[config.mk]
export PLATFORM = asap7
export DESIGN_NAME = lfsr_draw_ctrl
export DESIGN_NICKNAME = d
export VERILOG_FILES = /design/src/rtl/lfsr_pkg.sv /design/src/rtl/rr_arb2.sv /design/src/rtl/lfsr_draw_ctrl.sv
export SDC_FILE = /design/constraint.sdc
export NUM_CORES = 1
export LEC_CHECK = 0
export BUFFER_PORTS_ARGS = -buffer_cell BUFx2_ASAP7_75t_R
export CAP_MARGIN = 20
export CELL_PAD_IN_SITES_DETAIL_PLACEMENT = 1
export CELL_PAD_IN_SITES_GLOBAL_PLACEMENT = 1
export CORE_MARGIN = 1.5
export CORE_UTILIZATION = 44
export CORNER = BC
export CTS_CLUSTER_SIZE = 30
export DETAILED_ROUTE_END_ITERATION = 8
export PLACE_DENSITY_LB_ADDON = 0.3
export SYNTH_ARGS = -nofsm -noshare
export SYNTH_HDL_FRONTEND = slang
export SYNTH_SLANG_ARGS = --single-unit
[constraint.sdc]
# times in ps, capacitances in fF
create_clock -name clk -period 213 [get_ports clk]
set_input_delay 42.6 -clock clk [delete_from_list [all_inputs] [get_ports clk]]
set_output_delay 42.6 -clock clk [all_outputs]
set_load 5 [all_outputs]
[src/rtl/lfsr_pkg.sv]
// Shared definitions for the LFSR draw controller: width, default seed,
// the advance function and the FSM state encoding.
package lfsr_pkg;

    localparam int LFSR_W = 8;
    localparam logic [LFSR_W-1:0] LFSR_SEED_DEFAULT = 8'h01;

    typedef enum logic {
        ST_IDLE = 1'b0,
        ST_RUN  = 1'b1
    } state_t;

    // Fibonacci step; an all-zero state would lock up, so it escapes to 01.
    function automatic logic [LFSR_W-1:0] lfsr_next(input logic [LFSR_W-1:0] l);
        if (l == '0) begin
            return {{(LFSR_W-1){1'b0}}, 1'b1};
        end
        return {l[4] ^ l[3] ^ l[2] ^ l[0], l[7:1]};
    endfunction

endpackage

[src/rtl/rr_arb2.sv]
// Two-way round-robin arbiter. The winner output is combinational; the
// pointer remembers the last winner so the other requester wins a tie.
module rr_arb2 (
    input  logic       clk,
    input  logic       rst_n,
    input  logic [1:0] req,
    output logic [1:0] win
);

    // 1 means requester 1 won last; reset value lets requester 0 win the first tie
    logic last_win;

    // Pick the winner: a lone request wins outright, a tie goes to the non-last winner
    always_comb begin
        win = req;
        if (req == 2'b11) begin
            win = last_win ? 2'b01 : 2'b10;
        end
    end

    // Record the winner whenever a grant is issued
    always_ff @(posedge clk or negedge rst_n) begin
        if (!rst_n) begin
            last_win <= 1'b1;
        end else if (|req) begin
            last_win <= win[1];
        end
    end

endmodule

[src/rtl/lfsr_draw_ctrl.sv]
// Owns the 8-bit LFSR: seed loading, divided free-run, single-step and idle
// hold, and shares it between two requesters through a round-robin arbiter.
module lfsr_draw_ctrl
    import lfsr_pkg::*;
#(
    parameter int                DIV      = 4,
    parameter logic [LFSR_W-1:0] SEED_RST = LFSR_SEED_DEFAULT
) (
    input  logic              clk,
    input  logic              rst_n,
    input  logic [LFSR_W-1:0] seed,
    input  logic              load,
    input  logic              run,
    input  logic              step,
    input  logic [1:0]        req,
    output logic [1:0]        gnt,
    output logic [LFSR_W-1:0] rnd,
    output logic [LFSR_W-1:0] lfsr_out,
    output logic              running
);

    localparam logic [7:0] DIV_LAST = 8'(DIV - 1);

    state_t            state;
    state_t            state_nxt;
    logic [7:0]        div_cnt;
    logic [7:0]        div_nxt;
    logic [LFSR_W-1:0] lfsr;
    logic [LFSR_W-1:0] lfsr_nxt;
    logic [1:0]        eff;
    logic [1:0]        win;
    logic              tick;
    logic              adv;

    // A requester that was just granted sits out one cycle
    assign eff = req & ~gnt;

    rr_arb2 u_arb (
        .clk   (clk),
        .rst_n (rst_n),
        .req   (eff),
        .win   (win)
    );

    // Next state, divider and LFSR value; all advance causes merge into one step
    always_comb begin
        state_nxt = state;
        if (state == ST_IDLE) begin
            if (run) state_nxt = ST_RUN;
        end else begin
            if (!run) state_nxt = ST_IDLE;
        end

        tick = (state == ST_RUN) && (div_cnt == DIV_LAST);

        div_nxt = '0;
        if (state_nxt == state && state == ST_RUN && !tick) begin
            div_nxt = div_cnt + 8'd1;
        end

        adv = tick || (state == ST_IDLE && step) || (|win);

        lfsr_nxt = lfsr;
        if (load) begin
            lfsr_nxt = seed;
        end else if (adv) begin
            lfsr_nxt = lfsr_next(lfsr);
        end
    end

    // State, divider, LFSR and registered outputs
    always_ff @(posedge clk or negedge rst_n) begin
        if (!rst_n) begin
            state   <= ST_IDLE;
            div_cnt <= '0;
            lfsr    <= SEED_RST;
            gnt     <= '0;
            rnd     <= '0;
            running <= 1'b0;
        end else begin
            state   <= state_nxt;
            div_cnt <= div_nxt;
            lfsr    <= lfsr_nxt;
            gnt     <= win;
            running <= (state_nxt == ST_RUN);
            if (|win) begin
                rnd <= lfsr;
            end
        end
    end

    assign lfsr_out = lfsr;

endmodule

==> flow_metrics.env, run 1 <==
export IMPL_synth_most_common_cell="DFFASRHQNx1_ASAP7_75t_R"
export IMPL_rows=25
export IMPL_grt_util_all_layers=0.0534
export IMPL_gp_routability_congestion=0.512
export IMPL_share_comb_of_total_power=0.403
export IMPL_pin_count_of_the_biggest_net_entering_global_routing=19
export IMPL_post_route_standard_cell_area_excluding_fillers_sq_um=26.5
export IMPL_timing_critical_path_fanout_max=6
export IMPL_seq_area_frac_synth=0.504
export IMPL_power_report_internal_total_w=0.000309
export IMPL_report_final_slew_viol_count=0
export IMPL_power_per_cell_area_nw_per_um2=19600
export IMPL_place_inst=249
export IMPL_finalSetupViolations=0
export IMPL_timing_reg2reg_worst_path_depth=4
export IMPL_placement_cell_area_sq_um=26.1
export IMPL_arrival_ps=214
export IMPL_post_drt_via_cell_ratio=5.67
export IMPL_worst_ir_drop_vdd_mv=3.94
export IMPL_fp_dieH_um=9.92
export IMPL_setup_worst_path_start_class="flip-flop"
export IMPL_r2r_slack_ps=28
export IMPL_finalNonFillerCells=254
export IMPL_switching_share=0.405
export IMPL_vias=1441
export IMPL_synth_top_area_cell="DFFASRHQNx1_ASAP7_75t_R"
export IMPL_post_route_drc_count=0
export IMPL_totalNegativeSetupSlack_ps=0
export IMPL_tritoncts="done"
export IMPL_synth_top_area_frac=0.504
export IMPL_final_nets=220
export IMPL_initial_utilization=0.455
export IMPL_final_layout_size_suffix_gt1_frac=0.392
export IMPL_clkSinkCount=28
export IMPL_clk_path_buf_depth=2
export IMPL_yosysWarningCount=1
export IMPL_main_synth_ff_type="DFFASRHQNx1_ASAP7_75t_R"
export IMPL_maxSlewHeadroom=0.800
export IMPL_ant_nets=0
export IMPL_postSynthAreaPerCell_sq_um=0.151
export IMPL_end_kind="flip-flop"
export IMPL_timing_critical_path_required_ps=242
export IMPL_drt_iter0_drc=24
export IMPL_p_leak_nw=11.6
export IMPL_tritoncts_num_buffers=3
export IMPL_ys_async_sr_fraction=1.00
export IMPL_dr_pass1_iters=2
export IMPL_worstMarginPinSlew_ps=64.1
export IMPL_finish_utilization=0.572
export IMPL_fp_dieW_um=9.92
export IMPL_die_area_sq_um=98.3
export IMPL_area_delta_synth_final_pct=25.8
export IMPL_post_synth_main_area_contributors="DFFASRHQNx1_ASAP7_75t_R (50%), OA21x2_ASAP7_75t_R (9.7%), NAND2x1_ASAP7_75t_R (9.1%)"
export IMPL_overflow=0
export IMPL_wl_per_instance_um=1.63
export IMPL_clock_power_share=0.161
export IMPL_global_route_wire_length_before_repair_um=677
export IMPL_synth_seq_cells=28
export IMPL_reg2reg_to="div_cnt[7]$_DFF_PN0_"
export IMPL_clkTransAtPathRegs_ps=35
export IMPL_fin_worst_skew_ps=3.84
export IMPL_cts_hold_buffers_added=1
export IMPL_outcome="complete, no violations"
export IMPL_wirelength_um=413
export IMPL_worst_r2r_startpoint="div_cnt[0]$_DFF_PN0_"
export IMPL_cts_setup_buffers=0
export IMPL_ios=34
export IMPL_first_global_vias=1417
export IMPL_timing_final_crit_share=0.867
export IMPL_port_buffers=33
export IMPL_worstSetupPathType="reg -> reg"
export IMPL_num_antenna_cells=0
export IMPL_core_sq_um=46.3
export IMPL_min_period_ps=185
export IMPL_syn_instance_count=139
export IMPL_sequentialPowerShare=0.436
export IMPL_hold_path_class="in -> async"
export IMPL_setup_repair_after_global_routing_missed_its_margin="false"
export IMPL_h_tree_depth=1
export IMPL_worstSkewPairLatency_ps=39
export IMPL_root_buffer="BUFx2_ASAP7_75t_R"
export IMPL_maxClockFrequency_ghz=5.42
export IMPL_hold_violations=0
export IMPL_syn_cell_area_sq_um=21.1
export IMPL_yosys_top_cells_count="DFFASRHQNx1_ASAP7_75t_R (28), NAND2x1_ASAP7_75t_R (22), INVx1_ASAP7_75t_R (20), OA21x2_ASAP7_75t_R (20), AOI21x1_ASAP7_75t_R (8)"
export IMPL_detailedPlacementHpwl_um=333
export IMPL_drv_cap=0
export IMPL_number_of_unique_standard_cell_types_used_by_synthesis=27
export IMPL_power_net_switching_w=0.000210
export IMPL_cts_resized=0
## area by class of cell
class	count	area, sq um
Clock buffer	3	0.219
Clock inverter	1	0.0729
Fill cell	359	19.8
Inverter	21	0.933
Multi-Input combinational cell	87	9.32
Sequential cell	28	10.6
Tap cell	50	1.46
Tie cell	28	1.22
Timing Repair Buffer	36	2.65
## worst max path at each step
| stage | from | to | slack (ps) |
|---|---|---|---|
| after floorplan | div_cnt[0]$_DFF_PN0_ | div_cnt[7]$_DFF_PN0_ | 39 |
| after global placement | div_cnt[0]$_DFF_PN0_ | div_cnt[7]$_DFF_PN0_ | 36 |
| after detailed placement | div_cnt[0]$_DFF_PN0_ | div_cnt[7]$_DFF_PN0_ | 33 |
| after CTS | div_cnt[0]$_DFF_PN0_ | div_cnt[7]$_DFF_PN0_ | 30 |
| after global routing | div_cnt[5]$_DFF_PN0_ | lfsr_out[0]$_DFFE_PN1P_ | 24 |
| final | div_cnt[0]$_DFF_PN0_ | div_cnt[7]$_DFF_PN0_ | 28 |
## cell families after synthesis
| logic type | count (synthesis) | synth area share |
|---|---|---|
| buffers and inverters | 23 | 0.0512 |
| XOR/XNOR | 5 | 0.0381 |
| AO/OA/AOI/OAI | 35 | 0.188 |
| other | 1 | 0.00208 |
| AND/OR/NAND/NOR | 47 | 0.217 |
| flip-flops | 28 | 0.504 |
## cell usage in the layout (no fill, tap or decap), types with 2 or more instances in the layout
cell	Yosys	final
AND3x1_ASAP7_75t_R	5	5
OR2x2_ASAP7_75t_R	2	2
INVx1_ASAP7_75t_R	20	20
AND4x1_ASAP7_75t_R	3	3
AOI21x1_ASAP7_75t_R	8	8
NAND2x1_ASAP7_75t_R	22	22
AND2x2_ASAP7_75t_R	4	4
DFFASRHQNx1_ASAP7_75t_R	28	28
BUFx3_ASAP7_75t_R	0	2
OAI21x1_ASAP7_75t_R	3	3
BUFx2_ASAP7_75t_R	2	37
XOR2x2_ASAP7_75t_R	2	2
TIEHIx1_ASAP7_75t_R	1	28
XNOR2x2_ASAP7_75t_R	3	3
OR3x2_ASAP7_75t_R	2	2
OA21x2_ASAP7_75t_R	20	20
NOR2x1_ASAP7_75t_R	2	2
OR3x1_ASAP7_75t_R	2	2
## metrics by stage
| stage | setup slack (ps) | hold WS, ps | power (W) |
|---|---|---|---|
| 6_report | 28.4 | 2.77 | 0.000519 |
| 5_1_grt | 24.0 | 2.16 | 0.000538 |
| 4_1_cts | 29.8 | 4.90 | 0.000523 |
| 3_5_place_dp | 32.7 | 39.3 | 0.000442 |
| 3_3_place_gp | 36.4 | 39.2 | 0.000438 |
| 2_1_floorplan | 39.1 | 16.8 | 0.000384 |
## registers in the layout, summed over array words and instances (netlist names)
register	flops
gnt	2
rnd	8
u_arb.last_win	1
div_cnt	8
state	1
lfsr_out	8
## power by group through the flow
stage          sequential, W  combinational [W]   clock, W
2_1_floorplan       0.000227           0.000157          0
3_3_place_gp        0.000230           0.000208          0
3_5_place_dp        0.000231           0.000210          0
4_1_cts             0.000226           0.000211  0.0000852
5_1_grt             0.000229           0.000219  0.0000904
6_report            0.000226           0.000209  0.0000833
## routing by layer
layer  track usage  wire [um]  vias to the layer above
M1               -          -                      556
M7               0          0                        -
M5          0.0226         20                        0
M6               0          0                        0
M4          0.0205         32                       19
M2           0.116        159                      796
M3           0.103        200                       70
## worst max-delay path: stages, from the launching register on
cell and delay, ps:
DFFASRHQNx1_ASAP7_75t_R 63, OR5x1_ASAP7_75t_R 45, OR3x1_ASAP7_75t_R 27, XOR2x2_ASAP7_75t_R 25, AND2x2_ASAP7_75t_R 14
No activity file was read; power rests on OpenSTA's default activity.
==> run 2, diff against run 1 <==
--- a/config.mk
+++ b/config.mk
@@ -16,4 +16,5 @@
 export DETAILED_ROUTE_END_ITERATION = 8
 export PLACE_DENSITY_LB_ADDON = 0.3
+export SLEW_MARGIN = 5
 export SYNTH_ARGS = -nofsm -noshare
 export SYNTH_HDL_FRONTEND = slang
==> constraint.sdc (replaced) <==
# times in ps, capacitances in fF
create_clock -name clk -period 199 [get_ports clk]
set_input_delay 49.75 -clock clk [delete_from_list [all_inputs] [get_ports clk]]
set_output_delay 49.75 -clock clk [all_outputs]
set_load 5 [all_outputs]
==> flow_metrics.env, run 2 (synthesis gave the netlist of run 1 again) <==
export IMPL_rows=25
export IMPL_wirelength_um=427
export IMPL_cts_resized=0
export IMPL_core_sq_um=46.3
export IMPL_switching_share=0.406
export IMPL_totalNegativeSetupSlack_ps=0
export IMPL_cts_setup_buffers=0
export IMPL_clock_power_share=0.160
export IMPL_worst_ir_drop_vdd_mv=4.09
export IMPL_sequential_cell_area_sq_um=10.6
export IMPL_timing_final_crit_share=0.947
export IMPL_port_buffers=33
export IMPL_fp_dieW_um=9.92
export IMPL_sequentialPowerShare=0.436
export IMPL_worstSetupPathType="reg -> out"
export IMPL_final_nets=221
export IMPL_fp_dieH_um=9.92
export IMPL_grt_util_all_layers=0.0546
export IMPL_layout_filler_cells=347
export IMPL_arrival_ps=139
export IMPL_layout_common_cells="BUFx2_ASAP7_75t_R (36), DFFASRHQNx1_ASAP7_75t_R (28), TIEHIx1_ASAP7_75t_R (28)"
export IMPL_pin_count_of_the_biggest_net_entering_global_routing=29
export IMPL_setup_repair_after_global_routing_missed_its_margin="false"
export IMPL_multiInputGateArea_sq_um=9.32
export IMPL_outcome="complete, no violations"
export IMPL_clkSinkCount=28
export IMPL_mostFrequentLayoutCell="BUFx2_ASAP7_75t_R"
export IMPL_cts_hold_buffers_added=0
export IMPL_hold_path_class="in -> reg"
export IMPL_share_comb_of_total_power=0.403
export IMPL_die_area_sq_um=98.3
export IMPL_dr_pass1_iters=2
export IMPL_gp_routability_congestion=0.506
export IMPL_global_route_wire_length_before_repair_um=697
export IMPL_detailedPlacementHpwl_um=353
export IMPL_m4WireLength_um=32
export IMPL_tritoncts_num_buffers=3
export IMPL_tritoncts="done"
export IMPL_finalSetupViolations=0
export IMPL_timing_critical_path_fanout_max=5
export IMPL_p_leak_nw=11.8
export IMPL_m3RoutedLength_um=220
export IMPL_clkTransAtPathRegs_ps=35
export IMPL_ant_nets=0
export IMPL_power_net_switching_w=0.000226
export IMPL_initial_utilization=0.455
export IMPL_h_tree_depth=1
export IMPL_report_final_slew_viol_count=0
export IMPL_min_period_ps=189
export IMPL_clk_path_buf_depth=2
export IMPL_worstMarginPinSlew_ps=97.3
export IMPL_timing_critical_path_required_ps=149
export IMPL_setup_worst_path_start_class="flip-flop"
export IMPL_drv_cap=0
export IMPL_power_report_internal_total_w=0.000331
export IMPL_hold_ws_ps=6.95
export IMPL_ios=34
export IMPL_wl_per_instance_um=1.67
export IMPL_root_buffer="BUFx2_ASAP7_75t_R"
export IMPL_area_delta_synth_final_pct=26.3
export IMPL_overflow=0
export IMPL_post_drt_via_cell_ratio=5.77
export IMPL_num_antenna_cells=0
export IMPL_worstSkewPairLatency_ps=39
export IMPL_final_layout_size_suffix_gt1_frac=0.395
export IMPL_first_global_vias=1458
export IMPL_end_kind="output port"
export IMPL_fin_worst_skew_ps=4.21
export IMPL_maxSlewHeadroom=0.696
export IMPL_vias=1471
export IMPL_post_route_drc_count=0
export IMPL_drt_iter0_drc=34
export IMPL_drt_m2_wl_um=157
export IMPL_maxClockFrequency_ghz=5.30
export IMPL_power_per_cell_area_nw_per_um2=20900
export IMPL_hold_violations=0
==> run 2: cell count changes in the layout (fill, tap and decap cells not counted), sizes merged <==
cell and delta:
BUF +1
==> run 2: metal layers <==
metal,part of all wire,up-vias,GRT usage
M1,-,558,-
M2,0.37,826,0.116
M3,0.52,70,0.116
M4,0.075,17,0.0156
M5,0.035,0,0.0170
M6,0,0,0
M7,0,-,0
==> run 2: final timing paths <==
path / slack (ps) / end / start / cells past startpoint
min in group asynchronous: 18 / lfsr_out[6]$_DFFE_PN0P_ / rst_n / 1
setup reg to reg: 15 / lfsr_out[0]$_DFFE_PN1P_ / div_cnt[5]$_DFF_PN0_ / 4
hold reg to reg: 41 / u_arb.last_win$_DFFE_PN1P_ / u_arb.last_win$_DFFE_PN1P_ / 1
max in group asynchronous: 131 / u_arb.last_win$_DFFE_PN1P_ / rst_n / 1
hold / removal: 7 / state$_DFF_PN0_ / run / 1
setup / recovery: 10 / lfsr_out[4] / lfsr_out[4]$_DFFE_PN0P_ / 2
==> run 2: metrics by stage <==
| step | cell area (sq um) | setup WS (ps) | util | cells | power (W) |
|---|---|---|---|---|---|
| floorplan | 22.2 | 25.1 | - | 166 | 0.000411 |
| global placement | 26.3 | 26.1 | 0.568 | 251 | 0.000470 |
| detailed placement | 26.3 | 21.9 | 0.568 | 251 | 0.000475 |
| CTS | 26.6 | 9.65 | 0.574 | 255 | 0.000561 |
| global route | 26.6 | 6.15 | 0.574 | 255 | 0.000576 |
| finish | 26.6 | 10.5 | 0.574 | 255 | 0.000557 |
==> run 2: final cells by class <==
type | count | share of cell area
multi-input combinational | 87 | 0.350
inverter | 21 | 0.0351
clock inverter | 1 | 0.00274
tap | 50 | 0.0548
tie | 28 | 0.0461
sequential | 28 | 0.399
timing repair buffer | 37 | 0.104
clock buffer | 3 | 0.00822
==> run 2: power groups by stage <==
| stage | clock network (W) | registers (W) | logic, W |
|---|---|---|---|
| floorplan | 0 | 0.000243 | 0.000168 |
| global placement | 0 | 0.000246 | 0.000224 |
| detailed placement | 0 | 0.000248 | 0.000227 |
| CTS | 0.0000910 | 0.000243 | 0.000227 |
| global route | 0.0000959 | 0.000246 | 0.000235 |
| finish | 0.0000893 | 0.000243 | 0.000225 |
==> run 2: worst max-delay path, cell delays in order, from the launching register on <==
cell and delay [ps]:
DFFASRHQNx1_ASAP7_75t_R 63, INVx1_ASAP7_75t_R 15, BUFx2_ASAP7_75t_R 22
==> run 3, diff against run 2 <==
Settings changed: PLACE_DENSITY_LB_ADDON 0.3 to 0.15.
==> flow_metrics.env, run 3 (synthesis gave the netlist of run 1 again) <==
export IMPL_outcome="complete, no violations"
export IMPL_ant_nets=0
export IMPL_timing_critical_path_fanout_max=5
export IMPL_gp_routability_congestion=0.494
export IMPL_global_route_wire_length_before_repair_um=676
export IMPL_hold_path_class="in -> reg"
export IMPL_cts_hold_buffers_added=0
export IMPL_m4WireLength_um=35
export IMPL_maxSlewHeadroom=0.849
export IMPL_overflow=0
export IMPL_dr_pass1_iters=2
export IMPL_rows=25
export IMPL_arrival_ps=138
export IMPL_final_nets=222
export IMPL_tritoncts="done"
export IMPL_area_delta_synth_final_pct=27.2
export IMPL_critPathBufInv=2
export IMPL_min_period_ps=188
export IMPL_totalNegativeSetupSlack_ps=0
export IMPL_worst_ir_drop_vdd_mv=4.84
export IMPL_holdCritStartpoint="run"
export IMPL_wirelength_um=405
export IMPL_setup_repair_after_global_routing_missed_its_margin="false"
export IMPL_detailedPlacementHpwl_um=331
export IMPL_root_buffer="BUFx2_ASAP7_75t_R"
export IMPL_hold_violations=0
export IMPL_fp_dieH_um=9.92
export IMPL_drt_iter0_drc=35
export IMPL_drv_cap=0
export IMPL_worstSkewPairLatency_ps=38
export IMPL_mostFrequentLayoutCell="BUFx2_ASAP7_75t_R"
export IMPL_clkTransAtPathRegs_ps=34
export IMPL_worst_r2r_startpoint="div_cnt[5]$_DFF_PN0_"
export IMPL_wl_per_instance_um=1.58
export IMPL_timing_critical_path_cells="INVx1 > BUFx2"
export IMPL_port_buffers=33
export IMPL_tritoncts_num_buffers=3
export IMPL_drt_m2_wl_um=164
export IMPL_grt_util_all_layers=0.0522
export IMPL_critical_path_slowest_cell="DFFASRHQNx1_ASAP7_75t_R"
export IMPL_critPathMaxStageDelay_ps=63
export IMPL_final_layout_size_suffix_gt1_frac=0.398
export IMPL_finalNonFillerCells=256
export IMPL_worstMarginPinSlew_ps=48.3
export IMPL_power_per_cell_area_nw_per_um2=21300
export IMPL_end_kind="output port"
export IMPL_layout_common_cells="BUFx2_ASAP7_75t_R (36), DFFASRHQNx1_ASAP7_75t_R (28), TIEHIx1_ASAP7_75t_R (28)"
export IMPL_fp_dieW_um=9.92
export IMPL_place_inst=252
export IMPL_post_route_drc_count=0
export IMPL_placement_cell_area_sq_um=26.4
export IMPL_ios=34
export IMPL_initial_utilization=0.455
export IMPL_post_route_standard_cell_area_excluding_fillers_sq_um=26.8
export IMPL_finish_utilization=0.579
export IMPL_report_final_slew_viol_count=0
export IMPL_die_area_sq_um=98.3
export IMPL_cpLargestDelayFamily="flip-flops"
export IMPL_finalSetupViolations=0
export IMPL_pin_count_of_the_biggest_net_entering_global_routing=17
export IMPL_h_tree_depth=1
export IMPL_worstSetupPathType="reg -> out"
export IMPL_cts_resized=0
export IMPL_vias=1425
export IMPL_setup_worst_path_start_class="flip-flop"
export IMPL_maxClockFrequency_ghz=5.32
export IMPL_core_sq_um=46.3
export IMPL_num_antenna_cells=0
export IMPL_crit_start="lfsr_out[4]$_DFFE_PN0P_"
export IMPL_m3RoutedLength_um=196
export IMPL_timing_final_crit_share=0.945
export IMPL_post_drt_via_cell_ratio=5.57
export IMPL_timing_critical_path_required_ps=149
export IMPL_clkSinkCount=28
export IMPL_cts_setup_buffers=0
export IMPL_clk_path_buf_depth=2
export IMPL_first_global_vias=1461
export IMPL_p_leak_nw=12.0
export IMPL_fin_worst_skew_ps=4.17
[run 3: cell types whose count changed in the layout (fill, tap and decap cells not counted), sizes merged]
cell,before,now
INV,22,21
BUF,40,42
[run 3: stage by stage]
step           hold WS [ps]  setup WS, ps  total power [W]
2_1_floorplan          24.0          25.1         0.000411
3_3_place_gp           39.0          25.9         0.000471
3_5_place_dp           40.4          22.9         0.000474
4_1_cts                8.18          10.6         0.000576
5_1_grt                6.71          6.47         0.000591
6_report               9.22          10.9         0.000572
[run 3: routing by layer]
| layer | GRT usage | part of all wire |
|---|---|---|
| M2 | 0.118 | 0.40 |
| M3 | 0.105 | 0.48 |
| M4 | 0.0189 | 0.086 |
| M5 | 0.0119 | 0.022 |
| M6 | 0 | 0 |
| M7 | 0 | 0 |
[run 3: final timing paths]
check | slack, ps | endpoint | cells past startpoint
worst max-delay path | 11 | lfsr_out[4] | 2
worst min-delay path | 9 | state$_DFF_PN0_ | 1
worst max register to register | 18 | lfsr_out[7]$_DFFE_PN0P_ | 4
worst min register to register | 41 | u_arb.last_win$_DFFE_PN1P_ | 1
max in group asynchronous | 141 | rnd[3]$_DFFE_PN0P_ | 2
min in group asynchronous | 12 | gnt[1]$_DFF_PN0_ | 1
[run 3: cell type report]
class,count,area (sq um)
Clock buffer,4,0.394
Fill cell,350,19.5
Inverter,21,0.933
Multi-Input combinational cell,87,9.32
Sequential cell,28,10.6
Tap cell,50,1.46
Tie cell,28,1.22
Timing Repair Buffer,38,2.84
[run 3: where the power goes]
part	switching (W)	internal, W	leakage (nW)
registers	0.0000340	0.000208	3.18
clock network	0.0000617	0.0000434	0.283
logic	0.000126	0.0000990	8.52
